===== src/rtl/dac_serial_rx.sv =====
// Serial DAC word receiver: 16-bit frames under sync_n, two channels with ldac_n transfer.
// Optional saturating error counter enabled by defining DAC_RX_ERR_CNT_EN.
`timescale 1ns/1ps
module dac_serial_rx (
    input  logic        clk,
    input  logic        RESET_N,
    input  logic        sclk,
    input  logic        din,
    input  logic        sync_n,
    input  logic        ldac_n,
    output logic [11:0] chA_input,
    output logic [11:0] chB_input,
    output logic [11:0] chA_dac,
    output logic [11:0] chB_dac,
    output logic [2:0]  ctrlA,
    output logic [2:0]  ctrlB,
    output logic        word_valid,
    output logic        word_chan,
    output logic        err_short,
    output logic        err_long,
    output logic        busy
`ifdef DAC_RX_ERR_CNT_EN
    ,
    output logic [7:0]  err_cnt
`endif
);

    typedef enum logic [1:0] {IDLE, SHIFT, HOLD} state_t;

    state_t      r_state;
    state_t      w_next;
    logic [2:0]  r_sclk_s;
    logic [2:0]  r_sync_s;
    logic [1:0]  r_din_s;
    logic [1:0]  r_ldac_s;
    logic [1:0]  r_fill;
    logic        r_armed;
    logic [15:0] r_shift;
    logic [4:0]  r_cnt;
    logic        r_done;
    logic        r_valid;
    logic        r_chan;
    logic        r_err_short;
    logic        r_err_long;
    logic        r_long_seen;
    logic [11:0] r_a_in;
    logic [11:0] r_b_in;
    logic [11:0] r_a_dac;
    logic [11:0] r_b_dac;
    logic [2:0]  r_ctrl_a;
    logic [2:0]  r_ctrl_b;
    logic        w_busy;

    logic w_sclk_fall;
    logic w_sync_fall;
    logic w_sync_rise;
    logic w_accept;
    logic w_short;
    logic w_long;

    assign w_sclk_fall = ~r_sclk_s[1] & r_sclk_s[2];
    assign w_sync_fall = ~r_sync_s[1] & r_sync_s[2];
    assign w_sync_rise = r_sync_s[1] & ~r_sync_s[2];
    assign w_accept    = (r_state == SHIFT) & w_sclk_fall & (r_cnt == 5'd15);
    assign w_short     = (r_state == SHIFT) & w_sync_rise & ~w_accept;
    assign w_long      = (r_state == HOLD) & w_sclk_fall & ~r_sync_s[1] & ~r_long_seen;

    always_ff @(posedge clk or negedge RESET_N) begin
        if (!RESET_N) begin
            r_sclk_s <= 3'b000;
            r_sync_s <= 3'b111;
            r_din_s  <= 2'b00;
            r_ldac_s <= 2'b11;
            r_fill   <= 2'b00;
            r_armed  <= 1'b0;
        end else begin
            r_sclk_s <= {r_sclk_s[1:0], sclk};
            r_sync_s <= {r_sync_s[1:0], sync_n};
            r_din_s  <= {r_din_s[0], din};
            r_ldac_s <= {r_ldac_s[0], ldac_n};
            r_fill   <= {r_fill[0], 1'b1};
            // a frame may only open once sync_n has truly been seen high
            r_armed  <= r_armed | (r_fill[1] & r_sync_s[1]);
        end
    end

    always_ff @(posedge clk or negedge RESET_N) begin
        if (!RESET_N) r_state <= IDLE;
        else          r_state <= w_next;
    end

    always_comb begin
        w_next = r_state;
        unique case (r_state)
            IDLE:    if (w_sync_fall & r_armed) w_next = SHIFT;
            SHIFT: begin
                if (w_accept)         w_next = w_sync_rise ? IDLE : HOLD;
                else if (w_sync_rise) w_next = IDLE;
            end
            HOLD:    if (w_sync_rise) w_next = IDLE;
            default: w_next = IDLE;
        endcase
    end

    always_comb begin
        w_busy = (r_state != IDLE);
    end

    always_ff @(posedge clk or negedge RESET_N) begin
        if (!RESET_N) begin
            r_shift     <= '0;
            r_cnt       <= '0;
            r_done      <= 1'b0;
            r_valid     <= 1'b0;
            r_chan      <= 1'b0;
            r_err_short <= 1'b0;
            r_err_long  <= 1'b0;
            r_long_seen <= 1'b0;
            r_a_in      <= '0;
            r_b_in      <= '0;
            r_a_dac     <= '0;
            r_b_dac     <= '0;
            r_ctrl_a    <= '0;
            r_ctrl_b    <= '0;
        end else begin
            r_done      <= w_accept;
            r_valid     <= r_done;
            r_err_short <= w_short;
            r_err_long  <= w_long;
            if (r_state == IDLE && w_next == SHIFT) begin
                r_cnt       <= '0;
                r_long_seen <= 1'b0;
            end else if (r_state == SHIFT && w_sclk_fall) begin
                r_shift <= {r_shift[14:0], r_din_s[1]};
                r_cnt   <= r_cnt + 5'd1;
            end
            if (w_long) r_long_seen <= 1'b1;
            if (r_done) begin
                r_chan <= r_shift[15];
                if (r_shift[15]) begin
                    r_b_in   <= r_shift[11:0];
                    r_ctrl_b <= r_shift[14:12];
                end else begin
                    r_a_in   <= r_shift[11:0];
                    r_ctrl_a <= r_shift[14:12];
                end
            end
            if (!r_ldac_s[1]) begin
                r_a_dac <= r_a_in;
                r_b_dac <= r_b_in;
            end
        end
    end

`ifdef DAC_RX_ERR_CNT_EN
    logic [7:0] r_err_cnt;

    always_ff @(posedge clk or negedge RESET_N) begin
        if (!RESET_N)
            r_err_cnt <= '0;
        else if ((r_err_short | r_err_long) && r_err_cnt != 8'hFF)
            r_err_cnt <= r_err_cnt + 8'd1;
    end

    assign err_cnt = r_err_cnt;
`endif

    assign chA_input  = r_a_in;
    assign chB_input  = r_b_in;
    assign chA_dac    = r_a_dac;
    assign chB_dac    = r_b_dac;
    assign ctrlA      = r_ctrl_a;
    assign ctrlB      = r_ctrl_b;
    assign word_valid = r_valid;
    assign word_chan  = r_chan;
    assign err_short  = r_err_short;
    assign err_long   = r_err_long;
    assign busy       = w_busy;

endmodule


===== config.mk =====
export PLATFORM = asap7
export DESIGN_NAME = dac_serial_rx
export DESIGN_NICKNAME = d
export VERILOG_FILES = /design/src/rtl/dac_serial_rx.sv
export SDC_FILE = /design/constraint.sdc
export NUM_CORES = 1
export LEC_CHECK = 0
export BUFFER_PORTS_ARGS = -buffer_cell BUFx2_ASAP7_75t_R
export CORE_MARGIN = 2
export CORE_UTILIZATION = 50
export CORNER = TC
export CTS_CLUSTER_DIAMETER = 40
export DETAILED_ROUTE_END_ITERATION = 16
export GPL_ROUTABILITY_DRIVEN = 0
export PLACE_DENSITY_LB_ADDON = 0.2
export SYNTH_ARGS = -nofsm -noshare
export SYNTH_HDL_FRONTEND = slang
export SYNTH_SLANG_ARGS = --single-unit

===== constraint.sdc =====
# times in ps, capacitances in fF
create_clock -name clk -period 230 [get_ports clk]
set_input_delay 0 -clock clk [delete_from_list [all_inputs] [get_ports clk]]
set_output_delay 0 -clock clk [all_outputs]
set_load 5 [all_outputs]

### After elaboration in Yosys (flattened, before gate mapping)

Cells that the tools add are included.

* $add $sub $neg: 1
* $mul: 0
* divide/modulo/power cells: 0
* magnitude comparators: 0
* equality and inequality tests: 4
* shift operators: 0
* muxes and demuxes: 9
* bitwise gates (word level): 20
* reductions and logical operators: 9

Operator list (number)
* 1-bit bitwise AND: 12
* 5-bit two-way mux: 2
* 2-bit two-way mux: 4
* 1-bit inverter: 7
* 2-bit one-hot mux with 3 select lines: 1
* 2-bit AND reduction: 3
* 2-bit nonzero test: 3
* 5-bit by 1-bit adder with 5-bit output (second input constant): 1
* 5-bit by 4-bit equality test with 1-bit output (second input constant): 1
* 2-bit by 1-bit equality test with 1-bit output (second input constant): 2
* 2-bit equality test (second input constant): 1
* 1-bit logical AND: 2
* 2-bit logical NOT: 1
* 1-bit two-way mux: 2
* 1-bit bitwise OR: 1

* register bits after elaboration: 96
* bits in latches: 0
* bits in writable memories: 0
* ROM bits: 0
* output and inout port bits: 59
* logic and storage cells: 64
* memories: 0

### Logic depth before layout (Yosys ltp)

Gate-level depths: netlist of run 1.

* depth after elaboration: 10
* gate-level depth with buffers: 6
* mapped depth without buffers: 4

### Worst setup path before layout of run 1

OpenSTA, ideal clock, no wires.

* path kind: flip-flop to flip-flop
* start point: reg r_state[1]
* end point: reg r_shift[12]
* library setup time: 25.6 ps
* arrival: 216.3 ps
* required time: 204.4 ps
* slack: -11.9 ps
* cell stages (with the launch flop): 6
* path buffers: 2
* path through: DFFASRHQNx1 -> INVx1 -> OR4x1 -> BUFx3 -> BUFx3 -> AOI21x1

* cells in the longest elaborated chain, start to end: 9

Ends and longest elaborated chain
* start, declared: RTL line 30 `state_t r_state;`
* start signal, assigned: RTL line 89 `else r_state <= w_next;`
* 2-bit by 1-bit equality test with 1-bit output: RTL line 64, 94, 133
* 1-bit bitwise AND (2 in a row): RTL line 64 `assign w_accept = (r_state == SHIFT) & w_sclk_fall & (r_cnt == 5'd15);`
* 2-bit two-way mux: RTL line 97 `if (w_accept) w_next = w_sync_rise ? IDLE : HOLD;`
* 2-bit one-hot mux with 3 select lines: RTL line 94 `unique case (r_state)`
* 2-bit by 1-bit equality test with 1-bit output: RTL line 130 `if (r_state == IDLE && w_next == SHIFT) begin`
* 1-bit logical AND: RTL line 130
* 1-bit inverter (no source line)
* 2-bit AND reduction (no source line) (*)
* end signal, assigned: RTL line 134 `r_shift <= {r_shift[14:0], r_din_s[1]};`
* end, declared: RTL line 38 `logic [15:0] r_shift;`

Mark *: on every way between the ends. The rest lies on a longest branch, timed or not.
A chain may end at the register's enable or synchronous reset.

### Worst setup path in the final report of run 1

* start point: reg r_state[0]
* end point: reg r_cnt[0]

* cells in the longest elaborated chain, start to end: 8

Ends and longest elaborated chain
* 2-bit by 1-bit equality test with 1-bit output: RTL line 64, 94, 133
* 1-bit bitwise AND (2 in a row): RTL line 64
* 2-bit two-way mux: RTL line 97
* 2-bit one-hot mux with 3 select lines: RTL line 94
* 2-bit by 1-bit equality test with 1-bit output: RTL line 130
* 1-bit logical AND: RTL line 130
* 5-bit two-way mux / 2-bit nonzero test (equally long branches)
* end signal, assigned: RTL line 135 `r_cnt <= r_cnt + 5'd1;`
* end, declared: RTL line 39 `logic [4:0] r_cnt;`

Several ways; a longest one is shown, not always the timed one.

==> results of run 1 <==
critical path: cells and delay by family, from the launching register on:
family,cells,cell delay [ps]
AND/OR/NAND/NOR,2,71
flip-flops,1,79
AO/OA/AOI/OAI,2,42
buffers and inverters,1,27
timing repair:
action | in CTS | in global routing
hold endpoints to repair | 69 | 0
gates resized for setup | 1 | 2
setup buffers | 0 | 0
setup endpoints to repair | 1 | 11
hold buffers | 25 | 0
registers in the layout, summed over array words and instances, names as in the netlist, 2 cells and up:
signal and flops:
r_fill 2, r_cnt 5, r_ldac_s 2, ctrlB 3, r_din_s 2, chB_input 12
chB_dac 12, chA_input 12, r_state 2, r_sync_s 3, chA_dac 12, ctrlA 3
r_shift 16, r_sclk_s 3
placed cells by master, fill, tap and decap left out, types with 2 or more instances in the layout:
cell	Yosys	final
TIEHIx1	1	97
DFFASRHQNx1	96	96
BUFx2	13	90
INVx1	73	72
OA21x2	46	46
NAND2x1	45	45
AOI21x1	28	28
AND3x1	17	17
AND2x2	16	16
BUFx3	2	12
BUFx4	0	9
OAI21x1	5	5
NOR2x1	4	4
OR3x1	4	4
INVx3	1	3
BUFx6f	1	3
OR4x2	0	2
AO21x1	2	2
BUFx10	0	2
kinds of logic (layout without fill, tap and decap cells):
| group | count (synthesis) | in the layout | synth area share |
|---|---|---|---|
| flip-flops | 96 | 96 | 0.623 |
| AND/OR/NAND/NOR | 94 | 94 | 0.147 |
| buffers and inverters | 90 | 195 | 0.0776 |
| AO/OA/AOI/OAI | 81 | 81 | 0.149 |
| other | 1 | 97 | 0.000749 |
| XOR/XNOR | 1 | 1 | 0.00274 |
synth_stat cells (all sizes together):
master     number  area, um2
DFFASRHQN      96       36.4
AND3           17       1.49
AND4            1      0.102
OR2             1     0.0875
OR4             3      0.306
OAI21           5      0.583
OR5             1      0.117
OR3             4      0.350
AND5            1      0.292
AO21            2      0.175
NOR2            4      0.350
AND2           16       1.40
NAND3           1      0.160
INV            74       3.27
TIEHI           1     0.0437
BUF            16       1.27
NAND2          45       3.94
XNOR2           1      0.160
OA21           46       4.69
AOI21          28       3.27
metrics by stage:
step / instances / power (W) / setup slack [ps]
floorplan: 459 / 0.000630 / 0.162
global placement: 601 / 0.000685 / 4.61
detailed placement: 601 / 0.000688 / -0.331
CTS: 642 / 0.000955 / 1.68
global route: 642 / 0.000983 / 4.41
finish: 642 / 0.000949 / 9.03
power breakdown:
| group | internal [W] | switching [W] |
|---|---|---|
| Sequential | 0.000431 | 0.0000713 |
| Clock | 0.000106 | 0.000160 |
| Combinational | 0.0000741 | 0.000106 |
worst max-delay path by stage:
stage                           from  depth (start not counted)          end  slack (ps)
after floorplan           r_state[0]                          5   r_state[1]         0.2
after global placement    r_state[0]                          3   r_shift[7]           5
after detailed placement  r_state[0]                          3  r_shift[12]        -0.3
after CTS                 r_state[0]                          3   r_shift[6]           2
after global routing      r_state[0]                          5     r_cnt[0]           4
final                     r_state[0]                          5     r_cnt[0]           9
layout make-up:
type	instances	area, um2	share of cell area
inverter	74	3.28	0.0446
tap	78	2.27	0.0309
tie	97	4.24	0.0577
clock inverter	4	0.335	0.00456
multi-input combinational	176	17.5	0.238
clock buffer	12	1.27	0.0173
timing repair buffer	105	8.22	0.112
sequential	96	36.4	0.495
routing by layer:
layer  up-vias  GRT usage  routed length, um
M1        1413          -                  -
M2        2061      0.129                365
M3         192      0.132                555
M4          50     0.0162                 88
M5           0     0.0216                 43
M6           0          0                  0
M7           -          0                  0
==> flow_summary.json, run 1 <==
{
  "status": "finished clean",
  "core_um2": 113,
  "yosys_warnings": 1,
  "first_pass_iters": 4,
  "synth_seq_area_share": 0.623,
  "die_w_um": 14.8,
  "routedWlPerCell_um": 1.64,
  "grt_pass1_wl_um": 1740,
  "clk_pin_slew_ps": 28,
  "start_util": 0.516,
  "period_needed_ps": 221,
  "placed_area_um2": 70.0,
  "ctsHtreeMaxLevel": 3,
  "worst_setup_path_start_kind": "flop",
  "power.density_nw_per_um2": 12900,
  "nFillCells": 621,
  "path_cells": "BUFx6f, NAND2x1, OR4x2, OA21x2, OA21x2",
  "cts_tree": "built",
  "synth.avg_cell_area_um2": 0.161,
  "clock_sinks": 96,
  "hold_violations": 0,
  "min-delay-path-class": "input port to asynchronous set/reset pin",
  "fmax_mhz": 4530,
  "clk_latency_ps": 65,
  "ant_nets": 0,
  "syn_inst": 363,
  "fin_setup_tns_ps": 0,
  "reg2regPathDepth": 5,
  "hpwl_um": 785,
  "fin_hold_ws_ps": 1.01,
  "io_pins": 65,
  "crit_path_frequent_cell": "OA21x2",
  "vias_per_cell": 5.79,
  "maxSlewViolCount": 0,
  "p_leak_nw": 51.2,
  "max-clock-path-buffers": 2,
  "tightest_slew_ps": 107,
  "num_vias": 3716,
  "ys_ff_latch": 96,
  "ir_drop_v": 0.00552,
  "setup_viol": 0,
  "final_core_util": 0.650,
  "crit_type": "flop to flop",
  "die_h_um": 14.8,
  "grt_max_degree": 47,
  "dieArea_um2": 219,
  "area.growth.synth_to_final_pct": 25.8,
  "crit_path_max_incr_delay_ps": 79,
  "path_max_fanout": 7,
  "slowest_stage": "DFFASRHQNx1",
  "portBuffers": 64,
  "fin_area_um2": 73.5,
  "grt_pass1_vias": 3578,
  "nNetsFinal": 565,
  "first_iter_violations": 76,
  "max_slew_margin": 0.665,
  "route.detailed.drc": 0,
  "finClkSkew_ps": 4.86,
  "rsz0062_at_grt": "false",
  "synth_area_um2": 58.4,
  "floorplan.rows": 39,
  "crit_path_end_kind": "flop",
  "r2r-start": "r_state[0]",
  "wirelength_um": 1050,
  "ys_types": 23,
  "critical_path_required_ps": 293,
  "period_share": 0.961,
  "critPathArrivalTime_ps": 284,
  "r2r_end": "r_cnt[0]",
  "gr-total-overflow": 0,
  "final_layout_size_suffix_gt1_frac": 0.337,
  "num_antenna_cells": 0,
  "root_buffer": "BUFx4",
  "cts_made_buffers": 9,
  "r2r_slack_ps": 9,
  "maxCapViolations": 0,
  "grt_usage": 0.0613
}
Power figures use the tool's default switching activity.
==> inputs of run 2 (changes only) <==
Settings changed: ABC_AREA from default to 1, PLACE_DENSITY from default to 0.75, PLACE_DENSITY_LB_ADDON 0.2 to default, TNS_END_PERCENT from default to 1.
==> run 2 against run 1 <==
Critical endpoint is now r_shift[4]. Via count shrank 0.43%. Clock skew shrank 0.94 ps. Die area grew 1.1%. Critical path type unchanged. Register-to-register slack lost 5 ps. Maximum frequency shrank 2.3%. Largest power group unchanged. Synthesized cell count grew 6.1%.
==> flow_summary.json, run 2 <==
{
  "reg2regPathDepth": 5,
  "hpwl_um": 767,
  "ant_nets": 0,
  "first_iter_violations": 73,
  "crit_path_end_kind": "flop",
  "synth_area_um2": 59.3,
  "synth.largest_area_cell": "DFFASRHQNx1",
  "synth.avg_cell_area_um2": 0.154,
  "clock_sinks": 96,
  "die_w_um": 14.9,
  "clk_latency_ps": 64,
  "ys_types": 22,
  "top_register": "r_shift",
  "cts_tree": "built",
  "syn_inst": 385,
  "synth_top_area_share": 0.614,
  "die_h_um": 14.9,
  "ctsHtreeMaxLevel": 3,
  "clk_pin_slew_ps": 25,
  "r2r_end": "r_shift[4]",
  "area.growth.synth_to_final_pct": 25.2,
  "nNetsFinal": 588,
  "maxCapViolations": 0,
  "min-delay-path-class": "input port to asynchronous set/reset pin",
  "wirelength_um": 1080,
  "place_ws_ps": 3.37,
  "path_max_fanout": 13,
  "critical_path_required_ps": 291,
  "grt_max_degree": 49,
  "num_antenna_cells": 0,
  "floorplan.rows": 39,
  "largest_reg_flops": 16,
  "period_needed_ps": 226,
  "fin_area_um2": 74.2,
  "ys_async_sr_fraction": 1.00,
  "vias_per_cell": 5.57,
  "critPathArrivalTime_ps": 287,
  "setup_viol": 0,
  "maxSlewViolCount": 0,
  "route.detailed.drc": 0,
  "yosys_warnings": 1,
  "ys_ff_latch": 96,
  "yosysMostFrequentCell": "DFFASRHQNx1",
  "start_util": 0.521,
  "synthTopCellsByCount": "96 x DFFASRHQNx1, 79 x INVx1, 79 x NOR2x1",
  "max_slew_margin": 0.432,
  "power.density_nw_per_um2": 10100,
  "hold_violations": 0,
  "grt_usage": 0.0600,
  "final_core_util": 0.652,
  "fin_ws_ps": 3.76,
  "power_w": 0.000753,
  "crit_type": "flop to flop",
  "nFillCells": 602,
  "final_layout_size_suffix_gt1_frac": 0.254,
  "grt_pass1_wl_um": 1760,
  "dieArea_um2": 222,
  "grt_pass1_vias": 3543,
  "routedWlPerCell_um": 1.62,
  "synth.top_cells.by_area": "DFFASRHQNx1 61%, NOR2x1 12%, AO21x1 8.6%",
  "max-clock-path-buffers": 2,
  "num_vias": 3700,
  "ys.flop_type": "DFFASRHQNx1",
  "tightest_slew_ps": 182,
  "root_buffer": "BUFx4",
  "core_um2": 114,
  "status": "finished clean",
  "cts_made_buffers": 9,
  "final_common_cell": "TIEHIx1",
  "fmax_mhz": 4420,
  "worst_setup_path_start_kind": "flop",
  "p_leak_nw": 52.5,
  "r2r-start": "r_state[0]",
  "placed_area_um2": 70.4,
  "period_share": 0.984,
  "synth_seq_area_share": 0.614,
  "portBuffers": 64,
  "ir_drop_v": 0.00456,
  "r2r_slack_ps": 4,
  "finClkSkew_ps": 3.92,
  "first_pass_iters": 2,
  "io_pins": 65,
  "layout_common_cells": "97 x TIEHIx1, 96 x DFFASRHQNx1, 90 x BUFx2",
  "cts_resized": 0,
  "gr-total-overflow": 0
}
[run 2: cell types whose count changed in the layout (fill, tap and decap cells not counted), sizes merged, moves of 2 or more]
cell	before	now
NOR2	4	83
AO21	2	71
OA21	46	0
NAND2	45	15
AOI21	28	4
AND3	17	3
AND2	16	4
INV	78	86
OR4	3	0
OAI21	5	7
OR3	4	2
[run 2: layout make-up]
type	count	area, um2	area share
clock buffers	13	1.55	0.0208
clock inverters	2	0.146	0.00197
inverters	84	3.78	0.0509
multi-input cells	190	17.7	0.239
flip-flops and latches	96	36.4	0.490
well taps	78	2.27	0.0307
tie cells	97	4.24	0.0572
repair buffers	104	8.09	0.109
[run 2: repair_timing]
item	in CTS	in global routing
endpoints found under the hold margin	42	0
setup buffers	1	1
setup endpoints to repair	1	1
pin swaps	0	1
hold buffers	26	0
[run 2: how the worst max path moves through the flow]
stage / startpoint / to / slack (ps) / depth (start not counted)
2_1_floorplan: r_state[0] / r_cnt[3] / 6 / 5
3_3_place_gp: r_state[1] / r_cnt[3] / 8 / 6
3_5_place_dp: r_state[1] / r_cnt[4] / 3 / 6
4_1_cts: r_state[0] / r_cnt[3] / 6 / 5
5_1_grt: r_state[0] / r_cnt[3] / -0.5 / 5
6_report: r_state[0] / r_shift[4] / 4 / 5
[run 2: cells by family after synthesis]
kind of cell	synth area share
compound gates	0.130
other cells	0.000738
buf+inv	0.0863
simple gates	0.169
flops	0.614
[run 2: power breakdown]
part / switching [W] / internal [W] / total [W]
sequential: 0.0000295 / 0.000331 / 0.000361
combinational: 0.0000695 / 0.0000438 / 0.000113
clock: 0.000153 / 0.000126 / 0.000279
total: 0.000252 / 0.000500 / 0.000753
[run 2: stage by stage]
| stage | hold WS (ps) | std cells | TNS, ps |
|---|---|---|---|
| floorplan | -26.7 | 481 | 0 |
| global placement | 5.47 | 621 | 0 |
| detailed placement | 5.50 | 621 | 0 |
| CTS | 12.6 | 663 | 0 |
| global route | 14.9 | 664 | -0.875 |
| finish | 15.4 | 664 | 0 |
[run 2: critical path, stage by stage, from the launching register on]
cell	delay, ps
DFFASRHQNx1	88
NOR2x2	31
NAND2x2	29
BUFx6f	29
NOR2x1	13
AO21x2	27
[run 2: layer usage]
layer  vias up  GRT usage  routed length, um  part of all wire
M5           0     0.0184                 34             0.032
M6           0          0                  0                 0
M2        2060      0.140                444              0.41
M7           -          0                  0                 0
M4          41     0.0171                 66             0.061
M3         156      0.119                531              0.49
M1        1443          -                  -                 -
==> inputs of run 3 (changes only) <==
Settings changed: CTS_CLUSTER_SIZE from default to 30, PLACE_DENSITY 0.75 to 0.83.
==> run 3 against run 2 <==
Sequential share of layout area up 0.16 points. Clock skew up 0.83 ps. Via count up 1.6%. Core utilization down 0.22 points. Worst setup slack better by 2.4 ps. Cell count down 0.60%. Register-to-register slack better by 2 ps. Critical path type unchanged. Maximum frequency up 1.1%. First-iteration DRC count down 12%. Highest routed layer unchanged. Sequential power about the same.
==> flow_summary.json, run 3 (same netlist as run 2, synthesis figures left out) <==
{
  "nFillCells": 580,
  "r2r-start": "r_state[0]",
  "crit_path_end_kind": "flop",
  "clk_pin_slew_ps": 30,
  "ctsHtreeMaxLevel": 3,
  "slowest_stage": "DFFASRHQNx1",
  "root_buffer": "BUFx4",
  "die_w_um": 14.9,
  "grt_pass1_vias": 3509,
  "clock_sinks": 96,
  "ir_drop_v": 0.00664,
  "area.growth.synth_to_final_pct": 24.7,
  "worstSetupStartpoint": "r_state[0]",
  "routedWlPerCell_um": 1.64,
  "grt_max_degree": 49,
  "vias_per_cell": 5.70,
  "grt_pass1_wl_um": 1780,
  "min-delay-path-class": "input port to asynchronous set/reset pin",
  "max_slew_margin": 0.418,
  "m4_length_um": 117,
  "crit_buf_inv": 2,
  "layout_common_cells": "97 x TIEHIx1, 96 x DFFASRHQNx1, 88 x BUFx2",
  "fin_hold_ws_ps": 15.4,
  "status": "finished clean",
  "cts_tree": "built",
  "gr-total-overflow": 0,
  "rsz0062_at_grt": "false",
  "largest_reg_flops": 16,
  "critical_path_required_ps": 279,
  "first_iter_violations": 64,
  "critPathArrivalTime_ps": 273,
  "period_needed_ps": 224,
  "setup_viol": 0,
  "fmax_mhz": 4470,
  "io_pins": 65,
  "final_layout_size_suffix_gt1_frac": 0.249,
  "regArea_um2": 36.4,
  "crit_type": "flop to flop",
  "tightest_slew_ps": 186,
  "first_pass_iters": 4,
  "top_register": "r_shift",
  "grt_usage": 0.0605,
  "path_max_fanout": 12,
  "finClkSkew_ps": 4.75,
  "cts_made_buffers": 9,
  "floorplan.rows": 39,
  "path_delay_family": "flip-flops",
  "portBuffers": 64,
  "start_util": 0.521,
  "wl_m2_um": 389,
  "ant_nets": 0,
  "final_common_cell": "TIEHIx1",
  "crit_path_max_incr_delay_ps": 88,
  "wirelength_um": 1080,
  "dieArea_um2": 222,
  "power.density_nw_per_um2": 10300,
  "multi_input_area_um2": 17.7,
  "core_um2": 114,
  "m3_length_um": 544,
  "max-clock-path-buffers": 2,
  "period_share": 0.973,
  "num_vias": 3761,
  "fin_setup_tns_ps": 0,
  "hold_violations": 0,
  "maxCapViolations": 0,
  "clk_latency_ps": 66,
  "hpwl_um": 808,
  "route.detailed.drc": 0,
  "num_antenna_cells": 0,
  "p_leak_nw": 52.0,
  "maxSlewViolCount": 0,
  "nNetsFinal": 583,
  "path_cells": "INVx2, NAND2x2, NOR2x2, BUFx6f, NOR2x1, AO21x2",
  "worst_setup_path_start_kind": "flop",
  "die_h_um": 14.9
}
## run 3: changes by cell type in the layout (fill, tap and decap cells not counted), sizes merged
cell and delta:
BUF -7, INV +3
## run 3: per-stage QoR
| stage | util | area, um2 | setup WS (ps) | power [W] | cells |
|---|---|---|---|---|---|
| 2_1_floorplan | - | 63.5 | 6.45 | 0.000450 | 481 |
| 3_3_place_gp | 0.618 | 70.3 | 12.3 | 0.000472 | 619 |
| 3_5_place_dp | 0.618 | 70.3 | 6.62 | 0.000474 | 619 |
| 4_1_cts | 0.649 | 73.9 | 0.906 | 0.000765 | 660 |
| 5_1_grt | 0.650 | 73.9 | 1.34 | 0.000791 | 660 |
| 6_report | 0.650 | 73.9 | 6.12 | 0.000763 | 660 |
## run 3: cell type report
class | count | area share
clock buffer | 11 | 0.0179
clock inverter | 5 | 0.00611
inverter | 84 | 0.0511
multi-input combinational | 190 | 0.240
sequential | 96 | 0.492
tap | 78 | 0.0308
tie | 97 | 0.0574
timing repair buffer | 99 | 0.105
## run 3: where the power goes
| group | internal [W] | switching (W) |
|---|---|---|
| sequential | 0.000331 | 0.0000298 |
| combinational | 0.0000430 | 0.0000691 |
| clock | 0.000119 | 0.000172 |
## run 3: final timing paths
path / to / slack (ps) / depth (start not counted)
setup / recovery: r_shift[9] / 6 / 6
hold / removal: r_shift[1] / 15 / 6
hold reg to reg: r_din_s[1] / 41 / 1
max in group asynchronous: r_sync_s[1] / 118 / 5
setup reg to reg: r_shift[9] / 6 / 6
min in group clk: r_din_s[0] / 16 / 6
## run 3: per-layer routing
layer | track usage | up-vias | part of all wire
M1 | - | 1434 | -
M2 | 0.133 | 2048 | 0.36
M3 | 0.121 | 243 | 0.50
M4 | 0.0239 | 36 | 0.11
M5 | 0.0189 | 0 | 0.027
M6 | 0 | 0 | 0
M7 | 0 | - | 0
## run 3: worst reg2reg max path, stage delays in order, from the launching register on
cell and delay (ps):
DFFASRHQNx1 88, INVx2 18, NAND2x2 19, NOR2x2 22, BUFx6f 28, NOR2x1 14
AO21x2 19
## run 3: repair_timing
item                                    CTS  global route
gates resized for setup                   0             3
hold buffers                             25             0
endpoints found under the setup margin    0             7
hold endpoints to repair                 45             0
setup buffers                             0             0
